--- config.mk ---
export PLATFORM = asap7
export DESIGN_NAME = uart_receiver
export DESIGN_NICKNAME = d
export VERILOG_FILES = /design/src/rtl/uart_receiver_pkg.sv /design/src/rtl/uart_rx_baud_gen.sv /design/src/rtl/uart_receiver.sv
export SDC_FILE = /design/constraint.sdc
export NUM_CORES = 1
export LEC_CHECK = 0
export BUFFER_PORTS_ARGS = -buffer_cell BUFx3_ASAP7_75t_R
export CORE_MARGIN = 1.2
export CORE_UTILIZATION = 43
export CORNER = BC
export CTS_CLUSTER_SIZE = 24
export DETAILED_ROUTE_END_ITERATION = 6
export PLACE_DENSITY_LB_ADDON = 0.25
export SLEW_MARGIN = 20
export SYNTH_ARGS = -nofsm -noshare
export SYNTH_HDL_FRONTEND = slang
export SYNTH_SLANG_ARGS = --single-unit
--- constraint.sdc ---
# times in ps, capacitances in fF
create_clock -name clk -period 680 [get_ports clk]
set_clock_uncertainty 5 [all_clocks]
set_input_delay 34 -clock clk [delete_from_list [all_inputs] [get_ports clk]]
set_output_delay 34 -clock clk [all_outputs]
set_load 3 [all_outputs]
--- src/rtl/uart_receiver_pkg.sv ---
// Shared types and constants for the UART receiver: FSM states and the
// baud-control decode to clk cycles per bit at 50 MHz.
package uart_receiver_pkg;

    typedef enum logic [2:0] {
        ST_IDLE   = 3'd0,
        ST_START  = 3'd1,
        ST_DATA   = 3'd2,
        ST_PARITY = 3'd3,
        ST_STOP   = 3'd4
    } rx_state_e;

    localparam int DIV_W = 9;

    localparam logic [DIV_W-1:0] DIV_434 = 9'd434;
    localparam logic [DIV_W-1:0] DIV_217 = 9'd217;
    localparam logic [DIV_W-1:0] DIV_109 = 9'd109;
    localparam logic [DIV_W-1:0] DIV_72  = 9'd72;
    localparam logic [DIV_W-1:0] DIV_36  = 9'd36;

    function automatic logic [DIV_W-1:0] bc_to_div(input logic [2:0] bc);
        logic [DIV_W-1:0] div;
        case (bc)
            3'b001:  div = DIV_217;
            3'b010:  div = DIV_109;
            3'b011:  div = DIV_72;
            3'b100:  div = DIV_36;
            default: div = DIV_434;
        endcase
        return div;
    endfunction

endpackage

--- src/rtl/uart_rx_baud_gen.sv ---
// Bit-period down-counter: emits a one-clk tick at each sample point, the
// first one half a period after half_start_i, then every full period.
module uart_rx_baud_gen
    import uart_receiver_pkg::*;
(
    input  logic             clk,
    input  logic             reset,
    input  logic [DIV_W-1:0] divisor_i,
    input  logic             half_start_i,
    input  logic             run_i,
    output logic             tick_o
);

    localparam logic [DIV_W-1:0] ONE = 9'd1;

    logic [DIV_W-1:0] cnt_q, cnt_d;

    always_comb begin
        cnt_d = cnt_q;
        if (half_start_i) begin
            cnt_d = (divisor_i >> 1) - ONE;
        end else if (run_i) begin
            cnt_d = (cnt_q == '0) ? divisor_i - ONE : cnt_q - ONE;
        end
    end

    always_ff @(posedge clk) begin
        if (!reset) begin
            cnt_q <= '0;
        end else begin
            cnt_q <= cnt_d;
        end
    end

    assign tick_o = run_i && (cnt_q == '0);

endmodule

--- src/rtl/uart_receiver.sv ---
// UART receiver: synchronizes Rx_in, frames start/data/parity/stop, loads
// DataOut on a good frame and pulses Mreset on a bad one.
//
// state     | meaning
// ST_IDLE   | waiting for a high-to-low edge on the synchronized line
// ST_START  | half a bit period in, confirming the start bit is still low
// ST_DATA   | shifting in D0..D7, one per bit period
// ST_PARITY | sampling the even-parity bit (only when latched PbitEna=1)
// ST_STOP   | sampling the stop bit and judging the frame
module uart_receiver
    import uart_receiver_pkg::*;
(
    input  logic       clk,
    input  logic       reset,
    input  logic       Rx_in,
    input  logic       PbitEna,
    input  logic [2:0] BC,
    output logic [7:0] DataOut,
    output logic       Mreset,
    output logic       ena
);

    logic             sync1_q, sync2_q, rx_prev_q;
    rx_state_e        state_q, state_d;
    logic [DIV_W-1:0] div_q, div_d;
    logic             pben_q, pben_d;
    logic [2:0]       bit_cnt_q, bit_cnt_d;
    logic [7:0]       shift_q, shift_d;
    logic             par_q, par_d;
    logic [7:0]       dout_q, dout_d;
    logic             mreset_q, mreset_d;
    logic             half_start, run, tick, rx_s, fall;

    assign rx_s = sync2_q;
    assign fall = rx_prev_q && !rx_s;
    assign run  = (state_q != ST_IDLE);

    // divisor is fed from div_d so the half-period load sees the fresh BC decode
    uart_rx_baud_gen u_baud (
        .clk          (clk),
        .reset        (reset),
        .divisor_i    (div_d),
        .half_start_i (half_start),
        .run_i        (run),
        .tick_o       (tick)
    );

    always_comb begin
        state_d    = state_q;
        div_d      = div_q;
        pben_d     = pben_q;
        bit_cnt_d  = bit_cnt_q;
        shift_d    = shift_q;
        par_d      = par_q;
        dout_d     = dout_q;
        mreset_d   = 1'b0;
        half_start = 1'b0;
        case (state_q)
            ST_IDLE: begin
                if (fall) begin
                    state_d    = ST_START;
                    div_d      = bc_to_div(BC);
                    pben_d     = PbitEna;
                    half_start = 1'b1;
                end
            end
            ST_START: begin
                if (tick) begin
                    if (!rx_s) begin
                        state_d   = ST_DATA;
                        bit_cnt_d = 3'd0;
                        par_d     = 1'b0;
                    end else begin
                        state_d = ST_IDLE;
                    end
                end
            end
            ST_DATA: begin
                if (tick) begin
                    shift_d   = {rx_s, shift_q[7:1]};
                    par_d     = par_q ^ rx_s;
                    bit_cnt_d = bit_cnt_q + 3'd1;
                    if (bit_cnt_q == 3'd7) begin
                        state_d = pben_q ? ST_PARITY : ST_STOP;
                    end
                end
            end
            ST_PARITY: begin
                if (tick) begin
                    par_d   = par_q ^ rx_s;
                    state_d = ST_STOP;
                end
            end
            ST_STOP: begin
                if (tick) begin
                    state_d = ST_IDLE;
                    if (rx_s && !(pben_q && par_q)) begin
                        dout_d = shift_q;
                    end else begin
                        mreset_d = 1'b1;
                    end
                end
            end
            default: state_d = ST_IDLE;
        endcase
    end

    always_ff @(posedge clk) begin
        if (!reset) begin
            sync1_q   <= 1'b1;
            sync2_q   <= 1'b1;
            rx_prev_q <= 1'b1;
            state_q   <= ST_IDLE;
            div_q     <= DIV_434;
            pben_q    <= 1'b0;
            bit_cnt_q <= 3'd0;
            shift_q   <= 8'h00;
            par_q     <= 1'b0;
            dout_q    <= 8'h00;
            mreset_q  <= 1'b0;
        end else begin
            sync1_q   <= Rx_in;
            sync2_q   <= sync1_q;
            rx_prev_q <= sync2_q;
            state_q   <= state_d;
            div_q     <= div_d;
            pben_q    <= pben_d;
            bit_cnt_q <= bit_cnt_d;
            shift_q   <= shift_d;
            par_q     <= par_d;
            dout_q    <= dout_d;
            mreset_q  <= mreset_d;
        end
    end

    assign DataOut = dout_q;
    assign Mreset  = mreset_q;
    assign ena     = tick;

endmodule

--- asap7_excerpts/config.mk ---
# Some lines of asap7/config.mk
# A value set with ?= is a default, which the design's own settings replace.
export DONT_USE_CELLS          = *x1p*_ASAP7* *xp*_ASAP7*
export DONT_USE_CELLS          += SDF* ICG*
export PLACE_DENSITY ?= 0.60
export MIN_ROUTING_LAYER       ?= M2
export MIN_CLK_ROUTING_LAYER   ?= M4
export MAX_ROUTING_LAYER       ?= M7
--- asap7_excerpts/tech.lef ---
# Some lines of asap7/lef/asap7_tech_1x_201209.lef
LAYER M2
  TYPE ROUTING ;
  DIRECTION HORIZONTAL ;
  WIDTH 0.018 ;
  PITCH 0.045 0.036 ;
END M2
LAYER M3
  TYPE ROUTING ;
  DIRECTION VERTICAL ;
  PITCH 0.036 ;
  WIDTH 0.018 ;
END M3
LAYER M4
  TYPE ROUTING ;
  DIRECTION HORIZONTAL ;
  PITCH 0.048 ;
  WIDTH 0.024 ;
END M4
LAYER M5
  TYPE ROUTING ;
  DIRECTION VERTICAL ;
  PITCH 0.048 ;
  WIDTH 0.024 ;
END M5
LAYER M6
  TYPE ROUTING ;
  DIRECTION HORIZONTAL ;
  PITCH 0.064 ;
  WIDTH 0.032 ;
END M6
LAYER M7
  TYPE ROUTING ;
  DIRECTION VERTICAL ;
  PITCH 0.064 ;
  WIDTH 0.032 ;
  TYPE ROUTING ;
  DIRECTION VERTICAL ;
END M7
# Some lines of asap7/lef/asap7sc7p5t_28_R_1x_220121a.lef
SITE asap7sc7p5t
  CLASS CORE ;
  SIZE 0.054 BY 0.270 ;
END asap7sc7p5t
--- asap7_excerpts/setRC.tcl ---
# Some lines of asap7/setRC.tcl
# Resistance in kohm and capacitance in fF, per um of wire. Final timing uses extracted values instead.
set_layer_rc -layer M2 -resistance 4.62311E-02 -capacitance 1.84542E-01
set_layer_rc -layer M3 -resistance 3.63251E-02 -capacitance 1.53955E-01
set_layer_rc -layer M4 -resistance 2.03083E-02 -capacitance 1.89434E-01
set_layer_rc -layer M5 -resistance 1.93005E-02 -capacitance 1.71593E-01
set_layer_rc -layer M6 -resistance 1.18619E-02 -capacitance 1.76146E-01
set_layer_rc -layer M7 -resistance 1.25311E-02 -capacitance 1.47030E-01
set_wire_rc -signal -resistance 3.23151E-02 -capacitance 1.73323E-01
set_wire_rc -clock -resistance 5.13971E-02 -capacitance 1.44549E-01
--- asap7_excerpts/cells.lib ---
/* Excerpt of the cell library that the flow read, with its values unchanged. It holds, for a
   selection of cell families, the type with the most instances after synthesis of run 1. It also
   covers part of the worst setup path after layout of run 1. Delay tables are given for some arcs
   of that path. Of an arc's conditions, only those that set its delay on the path are kept. Units
   and nominal conditions, the same in each file, are given once. Everything else is left out. */
/* asap7/lib/NLDM/asap7sc7p5t_AO_RVT_FF_nldm_211120.lib.gz */
library (asap7sc7p5t_AO_RVT_FF_nldm_211120) {
  delay_model : table_lookup;
  capacitive_load_unit (1,ff);
  leakage_power_unit : "1pW";
  time_unit : "1ps";
  voltage_unit : "1V";
  input_threshold_pct_fall : 50;
  input_threshold_pct_rise : 50;
  nom_temperature : 0;
  nom_voltage : 0.77;
  output_threshold_pct_fall : 50;
  output_threshold_pct_rise : 50;
  slew_lower_threshold_pct_fall : 10;
  slew_lower_threshold_pct_rise : 10;
  slew_upper_threshold_pct_fall : 90;
  slew_upper_threshold_pct_rise : 90;
  operating_conditions (PVT_0P77V_0C) {
    process : 1;
    temperature : 0;
    voltage : 0.77;
  }
  cell (AO21x1_ASAP7_75t_R) {
    area : 0.08748;
    leakage_power () {
      value : 82.0151;
    }
    pin (Y) {
      direction : output;
      function : "(A1 * A2) + (B)";
      max_capacitance : 46.08;
    }
    pin (A1) {
      direction : input;
      capacitance : 0.620008;
    }
    pin (A2) {
      direction : input;
      capacitance : 0.634173;
    }
    pin (B) {
      direction : input;
      capacitance : 0.634463;
    }
  }
}
/* asap7/lib/NLDM/asap7sc7p5t_INVBUF_RVT_FF_nldm_220122.lib.gz */
library (asap7sc7p5t_INVBUF_RVT_FF_nldm_211120) {
  cell (INVx1_ASAP7_75t_R) {
    area : 0.04374;
    leakage_power () {
      value : 32.6162;
    }
    pin (Y) {
      direction : output;
      function : "!A";
      max_capacitance : 46.08;
    }
    pin (A) {
      direction : input;
      capacitance : 0.683716;
    }
  }
}
/* asap7/lib/NLDM/asap7sc7p5t_OA_RVT_FF_nldm_211120.lib.gz */
library (asap7sc7p5t_OA_RVT_FF_nldm_211120) {
  lu_table_template (delay_template_7x7_x1) {
    variable_1 : input_net_transition;
    variable_2 : total_output_net_capacitance;
  }
  cell (OA211x2_ASAP7_75t_R) {
    area : 0.11664;
    leakage_power () {
      value : 109.87;
    }
    pin (Y) {
      direction : output;
      function : "(A1 * B * C) + (A2 * B * C)";
      max_capacitance : 92.16;
    }
    pin (A1) {
      direction : input;
      capacitance : 0.541166;
    }
    pin (A2) {
      direction : input;
      capacitance : 0.570419;
    }
    pin (B) {
      direction : input;
      capacitance : 0.437017;
    }
    pin (C) {
      direction : input;
      capacitance : 0.447261;
    }
  }
  cell (OA22x2_ASAP7_75t_R) {
    area : 0.1458;
    pin (Y) {
      direction : output;
      function : "(A1 * B1) + (A1 * B2) + (A2 * B1) + (A2 * B2)";
      max_capacitance : 92.16;
      timing () {
        related_pin : "A1";
        timing_sense : positive_unate;
        timing_type : combinational;
        when : "(!A2 * B1 * !B2)";
        cell_fall (delay_template_7x7_x1) {
          index_1 ("5, 10, 20, 40, 80, 160, 320");
          index_2 ("1.44, 2.88, 5.76, 11.52, 23.04, 46.08, 92.16");
          values ( \
            "17.6499, 20.2643, 24.5375, 31.9212, 45.6152, 72.3904, 125.754", \
            "18.7075, 21.3172, 25.6336, 32.9958, 46.6657, 73.4515, 126.813", \
            "20.9276, 23.5338, 27.8138, 35.2065, 48.9141, 75.691, 129.052", \
            "24.5012, 27.1921, 31.5802, 39.074, 52.7957, 79.5894, 132.949", \
            "29.8842, 32.7122, 37.2484, 44.9047, 58.7504, 85.6189, 138.993", \
            "37.8073, 40.8689, 45.6837, 53.5907, 67.5937, 94.4927, 147.962", \
            "49.5583, 52.9615, 58.2492, 66.6359, 81.0033, 107.986, 161.443" \
          );
        }
      }
    }
    pin (A1) {
      direction : input;
      capacitance : 0.610814;
    }
    pin (A2) {
      direction : input;
      capacitance : 0.649591;
    }
    pin (B1) {
      direction : input;
      capacitance : 0.563203;
    }
    pin (B2) {
      direction : input;
      capacitance : 0.618206;
    }
  }
}
/* asap7/lib/NLDM/asap7sc7p5t_SIMPLE_RVT_FF_nldm_211120.lib.gz */
library (asap7sc7p5t_SIMPLE_RVT_FF_nldm_250407) {
  lu_table_template (delay_template_7x7) {
    variable_1 : input_net_transition;
    variable_2 : total_output_net_capacitance;
  }
  cell (NAND2x1_ASAP7_75t_R) {
    area : 0.08748;
    cell_leakage_power : 73.0228;
    leakage_power () {
      value : 73.0228;
    }
    pin (Y) {
      direction : output;
      function : "(!A) + (!B)";
      max_capacitance : 46.08;
    }
    pin (A) {
      direction : input;
      capacitance : 1.07898;
    }
    pin (B) {
      direction : input;
      capacitance : 1.08055;
    }
  }
  cell (OR3x1_ASAP7_75t_R) {
    area : 0.08748;
    pin (Y) {
      direction : output;
      function : "(A) + (B) + (C)";
      max_capacitance : 46.08;
      timing () {
        related_pin : "B";
        timing_sense : positive_unate;
        timing_type : combinational;
        cell_fall (delay_template_7x7) {
          index_1 ("5, 10, 20, 40, 80, 160, 320");
          index_2 ("0.72, 1.44, 2.88, 5.76, 11.52, 23.04, 46.08");
          values ( \
            "19.2169, 21.7814, 26.0397, 33.4254, 47.1044, 73.8192, 127.044", \
            "20.2748, 22.8326, 27.0857, 34.4821, 48.1633, 74.8882, 128.115", \
            "22.4748, 25.0305, 29.2927, 36.6892, 50.3726, 77.0935, 130.352", \
            "25.9875, 28.6273, 33.0291, 40.5594, 54.3197, 81.0686, 134.302", \
            "31.447, 34.216, 38.7115, 46.3394, 60.2711, 87.1582, 140.417", \
            "40.3625, 43.3191, 47.9924, 55.8124, 69.782, 96.7108, 150.181", \
            "54.7927, 58.0733, 63.2417, 71.4313, 85.6963, 112.686, 165.906" \
          );
        }
      }
    }
    pin (A) {
      direction : input;
      capacitance : 0.653695;
    }
    pin (B) {
      direction : input;
      capacitance : 0.613187;
    }
    pin (C) {
      direction : input;
      capacitance : 0.646268;
    }
  }
}
/* asap7/lib/NLDM/asap7sc7p5t_SEQ_RVT_FF_nldm_220123.lib */
library (asap7sc7p5t_SEQ_RVT_FF_nldm_220123) {
  lu_table_template (delay_template_7x7) {
    variable_1 : input_net_transition;
    variable_2 : total_output_net_capacitance;
  }
  cell (DFFHQNx1_ASAP7_75t_R) {
    area : 0.2916;
    leakage_power () {
      value : 150.698;
    }
    pin (QN) {
      direction : output;
      function : "IQN";
      max_capacitance : 46.08;
      timing () {
        related_pin : "CLK";
        timing_sense : non_unate;
        timing_type : rising_edge;
        cell_rise (delay_template_7x7) {
          index_1 ("5, 10, 20, 40, 80, 160, 320");
          index_2 ("0.72, 1.44, 2.88, 5.76, 11.52, 23.04, 46.08");
          values ( \
            "33.7549, 37.0862, 42.5329, 51.6495, 67.6078, 98.0141, 158.312", \
            "35.3278, 38.6193, 44.0722, 53.2093, 69.1807, 99.5755, 159.863", \
            "37.8917, 41.225, 46.6707, 55.7888, 71.7458, 102.15, 162.447", \
            "41.5975, 44.9369, 50.3807, 59.4977, 75.4545, 105.863, 166.15", \
            "46.4214, 49.7606, 55.2055, 64.3239, 80.2705, 110.691, 170.977", \
            "52.6827, 56.0193, 61.4665, 70.5944, 86.5556, 116.977, 177.287", \
            "60.1412, 63.481, 68.9239, 78.0464, 94.0076, 124.42, 184.711" \
          );
        }
      }
    }
    pin (CLK) {
      direction : input;
      capacitance : 0.52201;
    }
    pin (D) {
      direction : input;
      capacitance : 0.62135;
    }
    ff (IQN,IQNN) {
      clocked_on : "CLK";
      next_state : "!D";
    }
  }
}
# The excerpt's cells in the synthesized netlist of run 1
# synth_cell_usage
cell,count,area_um2
DFFHQNx1,46,13.414
INVx1,42,1.837
OA211x2,26,3.033
AO21x1,25,2.187
NAND2x1,25,2.187
OR3x1,11,0.962
OA22x2,4,0.583
types not in the excerpt (25),108,12.203
total,287,36.406

# Slew, load and delay along the final worst setup path of run 1
# Extracted parasitics: loads include the wires, and delays are computed at the effective capacitance, not at the whole load.
# layout_launch
path_type,register -> register
launch_clock_arrival_ps,41.0
# layout_path_arcs
cell,pins,edges,wire_delay_in_ps,in_slew_ps,fanout,output_load_fF,arc_delay_ps,t_out_ps
DFFHQNx1,CLK to QN,rise to rise,0.0,31.5,13,11.97,74.6,115.6
INVx1,A to Y,rise to fall,1.2,80.0,5,4.19,29.1,146.0
OR3x1,A to Y,fall to fall,0.3,39.7,19,17.48,66.9,213.2
OA22x2,A1 to Y,fall to fall,2.3,96.3,5,5.26,38.0,253.5
OR3x1,B to Y,fall to fall,0.3,20.2,3,2.79,28.9,282.7
OR4x1,B to Y,fall to fall,0.2,19.1,1,1.77,30.5,313.4
XNOR2x1,B to Y,fall to fall,0.1,15.7,1,1.28,17.5,331.0
AOI21x1,A2 to Y,fall to rise,0.1,11.7,1,0.66,8.9,340.1
# layout_capture
arrival_time_ps,340.1
required_ps,706.6
setup_slack_ps,366.5

==> qor.txt, run 1 <==
Status = complete, no violations
Setup violators final = 0
Post-CTS setup buffers = 0
Synth Cell Area = 36.41 µm²
CP arrival = 340 ps
Clock power frac = 20.1%
Final wirelength = 639 µm
Largest net degree at the start of global routing = 36
Final critical-path share of the clock period = 46.10%
Cell area power density = 10890 mW/mm²
Critical Path End Type = flop
Tmin final = 313.5 ps
Die ar. = 134.6 µm²
Worst Setup Slack post-DPL = 371.3 ps
Crit-path leading delay family = simple AND/OR/NAND/NOR gates
WS Path Type = reg2reg
Num ports = 17
Vias in the first global route = 2129
Count leader, synth = DFFHQNx1
Area Growth Syn to Fin = 8.411%
FP Rows = 33
Internal = 0.2744 mW
Drt wl/cell = 1.780 µm
Distinct cells, synth = 32
Antenna Nets Post-Route = 0
Post-synthesis cell count = 287
Leakage power figure = 24.96 nW
Maxcap violations = 0
CTS Buf Count = 5
Sw Share = 36.16%
Flop pwr share = 33.4%
Buf+Inv Stages, Crit Path = 1
Post-Syn Area per Cell = 0.1269 µm²
FMAX = 3.190 GHz
NetSw = 0.1554 mW
Async S/R FF share, synth = 0%
Pwr Total = 0.4298 mW
Maximum vdd drop = 0.002273 V
First-pass GRT wire length = 1012 µm
CTS H-tree lvls = 2
Nets@finish = 299
Hold slack = 9.529 ps
RSZ-0062 raised after global routing = false
Largest area contributor in the netlist = DFFHQNx1
Post-synth top cells = 46 x DFFHQNx1, 42 x INVx1, 26 x OA211x2
Via Count = 2411
Initial Util = 44.77%
Synth warn = 1
Share of cells above drive strength 1 = 30.72%
Hold WC Path Type = in2reg
Pre-Repair DR Iteration Count = 3
Top FF cell, synth = DFFHQNx1
Final WS setup = 366.5 ps
Final core occ = 48.54%
Drt first-iter violations = 85
Die H = 11.60 µm
Total GRT Usage = 5.810%
Post-DP HPWL = 453.2 µm
Top-area cell type share of the netlist area = 36.84%
Slowest CP cell = DFFHQNx1
Setup TNS = 0 ps
Flops & latches, synth = 46
Final Wtd Congestion = 0.5735
CTS tree = done
Slew @ Worst Pin = 111.9 ps
Hold buffer count at cts = 1
Synth top area cells = DFFHQNx1 37%, OA211x2 8.3%, AO21x1 6.0%, NAND2x1 6.0%, INVx1 5.0%
IO buf count = 16
Most used cell, CP = OR3x1
CTS root buf = BUFx2
Register area share after synthesis = 36.84%
Avg Vias per Cell = 6.716
DIE WIDTH = 11.60 µm
Peak fanout along the critical path = 19
CP Data Required Time = 707 ps
Syn_nets = 294
Final Max Tran Viols = 0
DRC Markers = 0
Final hold violations = 0
Crit-path cells = INVx1, OR3x1, OA22x2, OR3x1, OR4x1, XNOR2x1, AOI21x1
Worst-Skew Late Latency = 43 ps
Slew headroom = 65.03%
Critical path launch point type = flop
Clk sinks = 46
Grt ovf = 0
Core Area = 81.31 µm²
Slowest cell delay on critical path = 75 ps
Clock Path Buffers = 2
Clock transition at the registers of the reported paths = 32 ps
Post-CTS sizing = 0
Combinational Power Share = 46.5%
Antenna cells = 0
-- tightest hold or removal path, stage by stage --
cell and delay, ps:
BUFx2 10, BUFx3 11, OR2x2 15
-- layout make-up --
type | count | area (µm²)
fillers | 412 | 41.84
clock buffers | 7 | 1.239
multi-input cells | 180 | 19.51
clock inverters | 1 | 0.07290
inverters | 42 | 1.837
repair buffers | 17 | 1.473
well taps | 66 | 1.925
flip-flops and latches | 46 | 13.41
-- sequential cells by signal, summed over array words and instances, names as in the netlist --
name	flops
DataOut	8
Mreset	1
bit_cnt_q	3
div_q	9
par_q	1
pben_q	1
rx_prev_q	1
rx_s	1
shift_q	8
state_q	3
sync1_q	1
u_baud.cnt_q	9
-- worst paths after layout --
kind                            slack, ps  cells past startpoint               to     from
worst max-delay path                  366                      7  u_baud.cnt_q[6]     rx_s
worst min register to register         27                      1             rx_s  sync1_q
worst max register to register        366                      7  u_baud.cnt_q[6]     rx_s
worst min-delay path                   10                      3          sync1_q    Rx_in
-- metal layers --
metal	part of all wire [%]	vias up	wire length (µm)	GRT usage, %
M6	0	0	0	0
M3	48	112	304	11.23
M2	43	1295	274	14.20
M4	7.7	12	49	1.500
M7	0	-	0	0
M1	-	992	-	-
M5	1.7	0	11	1.335
-- layout by cell type (no fill, tap or decap), drive strengths merged, types with 2 or more instances in the layout --
cell	synthesis	routed
AND4	10	10
INV	42	43
OA21	10	10
AND3	10	10
OR2	5	5
OR3	11	11
AND5	2	2
NAND3	2	2
AOI211	3	3
AND2	7	7
OA211	26	26
BUF	19	24
OR4	4	4
NAND2	25	25
NOR2	9	9
OAI21	4	4
XNOR2	5	5
AO31	4	4
DFFHQN	46	46
AOI21	7	7
AO21	25	25
OA22	4	4
XOR2	3	3
-- power by group through the flow --
stage	registers, mW	logic (mW)	clock network, mW
6_report	0.144	0.200	0.0866
5_1_grt	0.145	0.207	0.0905
2_1_floorplan	0.141	0.195	0
3_5_place_dp	0.148	0.198	0
3_3_place_gp	0.148	0.198	0
4_1_cts	0.144	0.199	0.0875
-- stage by stage --
stage | area, µm² | cells
2_1_floorplan | 36.41 | 287
3_3_place_gp | 38.08 | 350
3_5_place_dp | 38.08 | 350
4_1_cts | 39.47 | 359
5_1_grt | 39.47 | 359
6_report | 39.47 | 359
-- logic make-up (layout without fill, tap and decap cells) --
family	count (synthesis)	after routing	synth area share [%]
compound gates	85	85	27.27
simple gates	87	87	22.71
buf+inv	61	67	9.571
xor+xnor	8	8	3.604
flops	46	46	36.84
Power figures use the tool's default switching activity.
==> run 2, diff against run 1 <==
==> constraint.sdc (replaced) <==
# times in ps, capacitances in fF
create_clock -name clk -period 300 [get_ports clk]
set_clock_uncertainty 5 [all_clocks]
set_input_delay 15 -clock clk [delete_from_list [all_inputs] [get_ports clk]]
set_output_delay 15 -clock clk [all_outputs]
set_load 3 [all_outputs]
==> run 2 against run 1 <==
Against the previous run:
- sequential cell count unchanged
- count of clock-buffer cells in the layout fell by 1
- power up 110%
- critical endpoint unchanged
- largest cell class unchanged
==> qor.txt, run 2 (same netlist as run 1, synthesis figures left out) <==
Status = complete, no violations
IO buf count = 16
Worst-Skew Late Latency = 42 ps
WS Path Type = reg2reg
Final wirelength = 638 µm
Core Area = 81.31 µm²
Final Max Tran Viols = 0
CP arrival = 287 ps
Critical Path End Type = flop
Share of cells above drive strength 1 = 32.33%
DIE WIDTH = 11.60 µm
Total GRT Usage = 5.939%
Most frequent cells in the layout = 46 x DFFHQNx1, 42 x INVx1, 26 x OA211x2
Hold slack = 2.280 ps
CTS tree = done
Setup TNS = 0 ps
Antenna cells = 0
First-pass GRT wire length = 1059 µm
Die H = 11.60 µm
Drt wl/cell = 1.743 µm
Clk sinks = 46
Final Wtd Congestion = 0.5585
Slew headroom = 68.26%
Vias in the first global route = 2310
Most common cell after layout, fill and taps aside = DFFHQNx1
CP Data Required Time = 325 ps
Leakage power figure = 24.84 nW
Post-CTS sizing = 0
Hold WC Path Type = in2reg
Die ar. = 134.6 µm²
Crit-path cells = NAND3x2, OR3x1, OA22x2, OR3x1, OR4x1, XNOR2x1, AOI21x1
Maximum vdd drop = 0.004777 V
Pre-Repair DR Iteration Count = 4
Wire length on M2 = 263 µm
Slowest cell delay on critical path = 67 ps
CTS Buf Count = 5
Post-DP HPWL = 464.6 µm
Slowest CP cell = DFFHQNx1
Largest net degree at the start of global routing = 36
Clock Path Buffers = 2
Pwr Total = 0.8995 mW
Avg Vias per Cell = 6.757
Final critical-path share of the clock period = 87.24%
FP Rows = 33
Final hold violations = 0
Cell area power density = 22850 mW/mm²
Initial Util = 44.77%
Tmin final = 261.7 ps
FMAX = 3.821 GHz
CTS H-tree lvls = 2
Slew @ Worst Pin = 101.6 ps
Dpl cell area = 38.52 µm²
Drt first-iter violations = 37
Maxcap violations = 0
Post-Layout Cell Count = 366
Via Count = 2473
Num ports = 17
Wire length on M3 = 318 µm
Critical path launch point type = flop
CTS root buf = BUFx2
Antenna Nets Post-Route = 0
DRC Markers = 0
Area Growth Syn to Fin = 8.131%
M4 wire length = 45 µm
Placed cell count = 355
Grt ovf = 0
Final instance area = 39.37 µm²
Biggest regs = div_q (9), u_baud.cnt_q (9)
Nets@finish = 306
RSZ-0062 raised after global routing = false
Peak fanout along the critical path = 11
Most used cell, CP = OR3x1
Setup violators final = 0
Clock transition at the registers of the reported paths = 30 ps
[run 2: cell types whose count changed in the layout (fill, tap and decap cells not counted), sizes merged]
cell,previous run,this run
INV,43,44
BUF,24,30
[run 2: power by group]
group          internal (mW)  switching (mW)
Combinational          0.224           0.239
Clock                 0.0347          0.0789
Sequential             0.290          0.0324
[run 2: worst paths after layout]
path | slack [ps] | startpoint | endpoint | depth (start not counted)
min reg2reg | 27 | sync1_q | rx_s | 1
min | 2 | Rx_in | sync1_q | 4
max reg2reg | 38 | state_q[1] | u_baud.cnt_q[6] | 7
max | 38 | state_q[1] | u_baud.cnt_q[6] | 7
[run 2: stage by stage]
stage                     setup slack, ps  utilization (%)
final                               38.29            48.41
after floorplan                     72.84                -
after detailed placement            42.34            47.37
after global placement              45.09            47.37
after global routing                29.47            48.41
after CTS                           39.81            48.41
[run 2: per-layer routing]
metal	vias up	part of all wire (%)	global-route usage [%]
M7	-	0	0
M6	0	0	0
M5	0	1.9	1.335
M4	13	7.1	1.442
M3	94	50	12.21
M2	1360	41	13.76
M1	1006	-	-
[run 2: critical path: cells and delay by family, from the launching register on]
family | cells | cell delay [ps]
flops | 1 | 67
compound gates | 2 | 41
simple gates | 4 | 117
xor+xnor | 1 | 17
[run 2: cell type report]
class	count	area (µm²)
fillers	439	41.95
multi-input cells	180	19.51
flip-flops and latches	46	13.41
repair buffers	24	2.056
well taps	66	1.925
inverters	42	1.837
clock buffers	6	0.4811
clock inverters	2	0.1458
[run 2: what timing repair did]
action | in CTS | in global routing
hold buffers | 3 | 0
setup buffers | 0 | 0
hold endpoints to repair | 5 | 0
==> run 3, diff against run 2 <==
--- a/config.mk
+++ b/config.mk
@@ -7,7 +7,7 @@
 export LEC_CHECK = 0
 export BUFFER_PORTS_ARGS = -buffer_cell BUFx3_ASAP7_75t_R
 export CORE_MARGIN = 1.2
-export CORE_UTILIZATION = 43
+export CORE_UTILIZATION = 45
 export CORNER = BC
 export CTS_CLUSTER_SIZE = 24
 export DETAILED_ROUTE_END_ITERATION = 6
==> run 3 against run 2 <==
Against the previous run:
- sequential power hardly changed
- final cell count is 0.55% lower
- combinational power hardly changed
- design area is 0.26% higher
- maximum frequency is 1.3% higher
- critical path type unchanged
- largest power group unchanged
- core utilization is 2.9 points higher
==> qor.txt, run 3 (same netlist as run 1, synthesis figures left out) <==
Die H = 11.39 µm
Share of cells above drive strength 1 = 32.33%
Initial Util = 47.29%
Most common cell after layout, fill and taps aside = DFFHQNx1
Status = complete, no violations
Tmin final = 258.5 ps
Avg Vias per Cell = 6.766
CTS H-tree lvls = 2
Final Wtd Congestion = 0.5509
M4 wire length = 61 µm
Grt ovf = 0
Final wirelength = 642 µm
RSZ-0062 raised after global routing = false
Wire length on M2 = 266 µm
Total GRT Usage = 6.337%
Maximum vdd drop = 0.004258 V
Antenna Nets Post-Route = 0
WS Path Type = reg2reg
Antenna cells = 0
Clk sinks = 46
Pre-Repair DR Iteration Count = 3
Wire length on M3 = 301 µm
Core Area = 76.98 µm²
Slew @ Worst Pin = 98.38 ps
Critical path launch point type = flop
DIE WIDTH = 11.39 µm
Post-CTS setup buffers = 0
Most frequent cells in the layout = 46 x DFFHQNx1, 42 x INVx1, 26 x OA211x2
FMAX = 3.869 GHz
Placed cell count = 353
Critical Path End Type = flop
First-pass GRT wire length = 1049 µm
Biggest regs = div_q (9), u_baud.cnt_q (9)
Drt first-iter violations = 73
Hold WC Path Type = in2reg
Final instance area = 39.47 µm²
CTS Buf Count = 5
Clock Path Buffers = 2
Setup violators final = 0
DRC Markers = 0
Post-Layout Cell Count = 364
Final hold violations = 0
CTS root buf = BUFx2
FP Rows = 32
CP arrival = 284 ps
Slew headroom = 69.26%
Vias in the first global route = 2255
Cell area power density = 23220 mW/mm²
Maxcap violations = 0
Dpl cell area = 38.46 µm²
Fillers = 385
Post-DP HPWL = 472 µm
Num ports = 17
Final Max Tran Viols = 0
Nets@finish = 306
Final critical-path share of the clock period = 86.16%
Worst-Skew Late Latency = 42 ps
Post-CTS sizing = 0
CP Data Required Time = 326 ps
IO buf count = 16
Peak fanout along the critical path = 10
Drt wl/cell = 1.764 µm
Setup TNS = 0 ps
Die ar. = 129.8 µm²
Area Growth Syn to Fin = 8.411%
Largest net degree at the start of global routing = 36
Clock transition at the registers of the reported paths = 29 ps
Leakage power figure = 25.02 nW
Via Count = 2463
CTS tree = done
Hold buffer count at cts = 3
## run 3: changes by cell type in the layout (fill, tap and decap cells not counted), sizes merged
cell / before / now
INV: 44 / 42
BUF: 30 / 32
## run 3: worst max-delay path, stage by stage (launching register included)
cell and delay, ps:
DFFHQNx1 66, AND3x1 52, AND3x2 34, OA31x2 29, NOR2x1 10, AND4x1 19
XOR2x2 22, AOI21x1 8
## run 3: path summary, 6_finish.rpt
kind / from / to / slack [ps] / cells past startpoint
setup / recovery: state_q[1] / u_baud.cnt_q[7] / 42 / 7
hold / removal: Rx_in / sync1_q / 3 / 4
setup reg to reg: state_q[1] / u_baud.cnt_q[7] / 42 / 7
hold reg to reg: sync1_q / rx_s / 27 / 1
## run 3: routing by layer
layer | global-route usage, % | part of all wire [%] | vias up
M7 | 0 | 0 | -
M6 | 0 | 0 | 0
M5 | 1.479 | 2.0 | 0
M4 | 2.063 | 9.5 | 12
M3 | 12.57 | 47 | 113
M2 | 14.60 | 41 | 1333
M1 | - | - | 1005
## run 3: power breakdown
part | switching, mW | internal [mW]
registers | 0.0315 | 0.290
clock network | 0.0759 | 0.0575
logic | 0.238 | 0.224
## run 3: area by class of cell
cell class	count	area [µm²]	area share, %
Tap cell	64	1.866	4.728
Multi-Input combinational cell	180	19.51	49.43
Sequential cell	46	13.41	33.99
Timing Repair Buffer	24	2.056	5.209
Clock buffer	8	0.7873	1.995
Inverter	42	1.837	4.655
## run 3: per-stage QoR
step | util (%) | hold slack (ps) | worst slack [ps] | total power [mW]
2_1_floorplan | - | 14.55 | 72.84 | 0.7627
3_3_place_gp | 49.96 | 25.27 | 49.46 | 0.7894
5_1_grt | 51.27 | 0.7622 | 33.23 | 0.9452
3_5_place_dp | 49.96 | 25.39 | 45.76 | 0.7888
6_report | 51.27 | 3.208 | 41.53 | 0.9166
4_1_cts | 51.27 | 2.543 | 43.21 | 0.9171
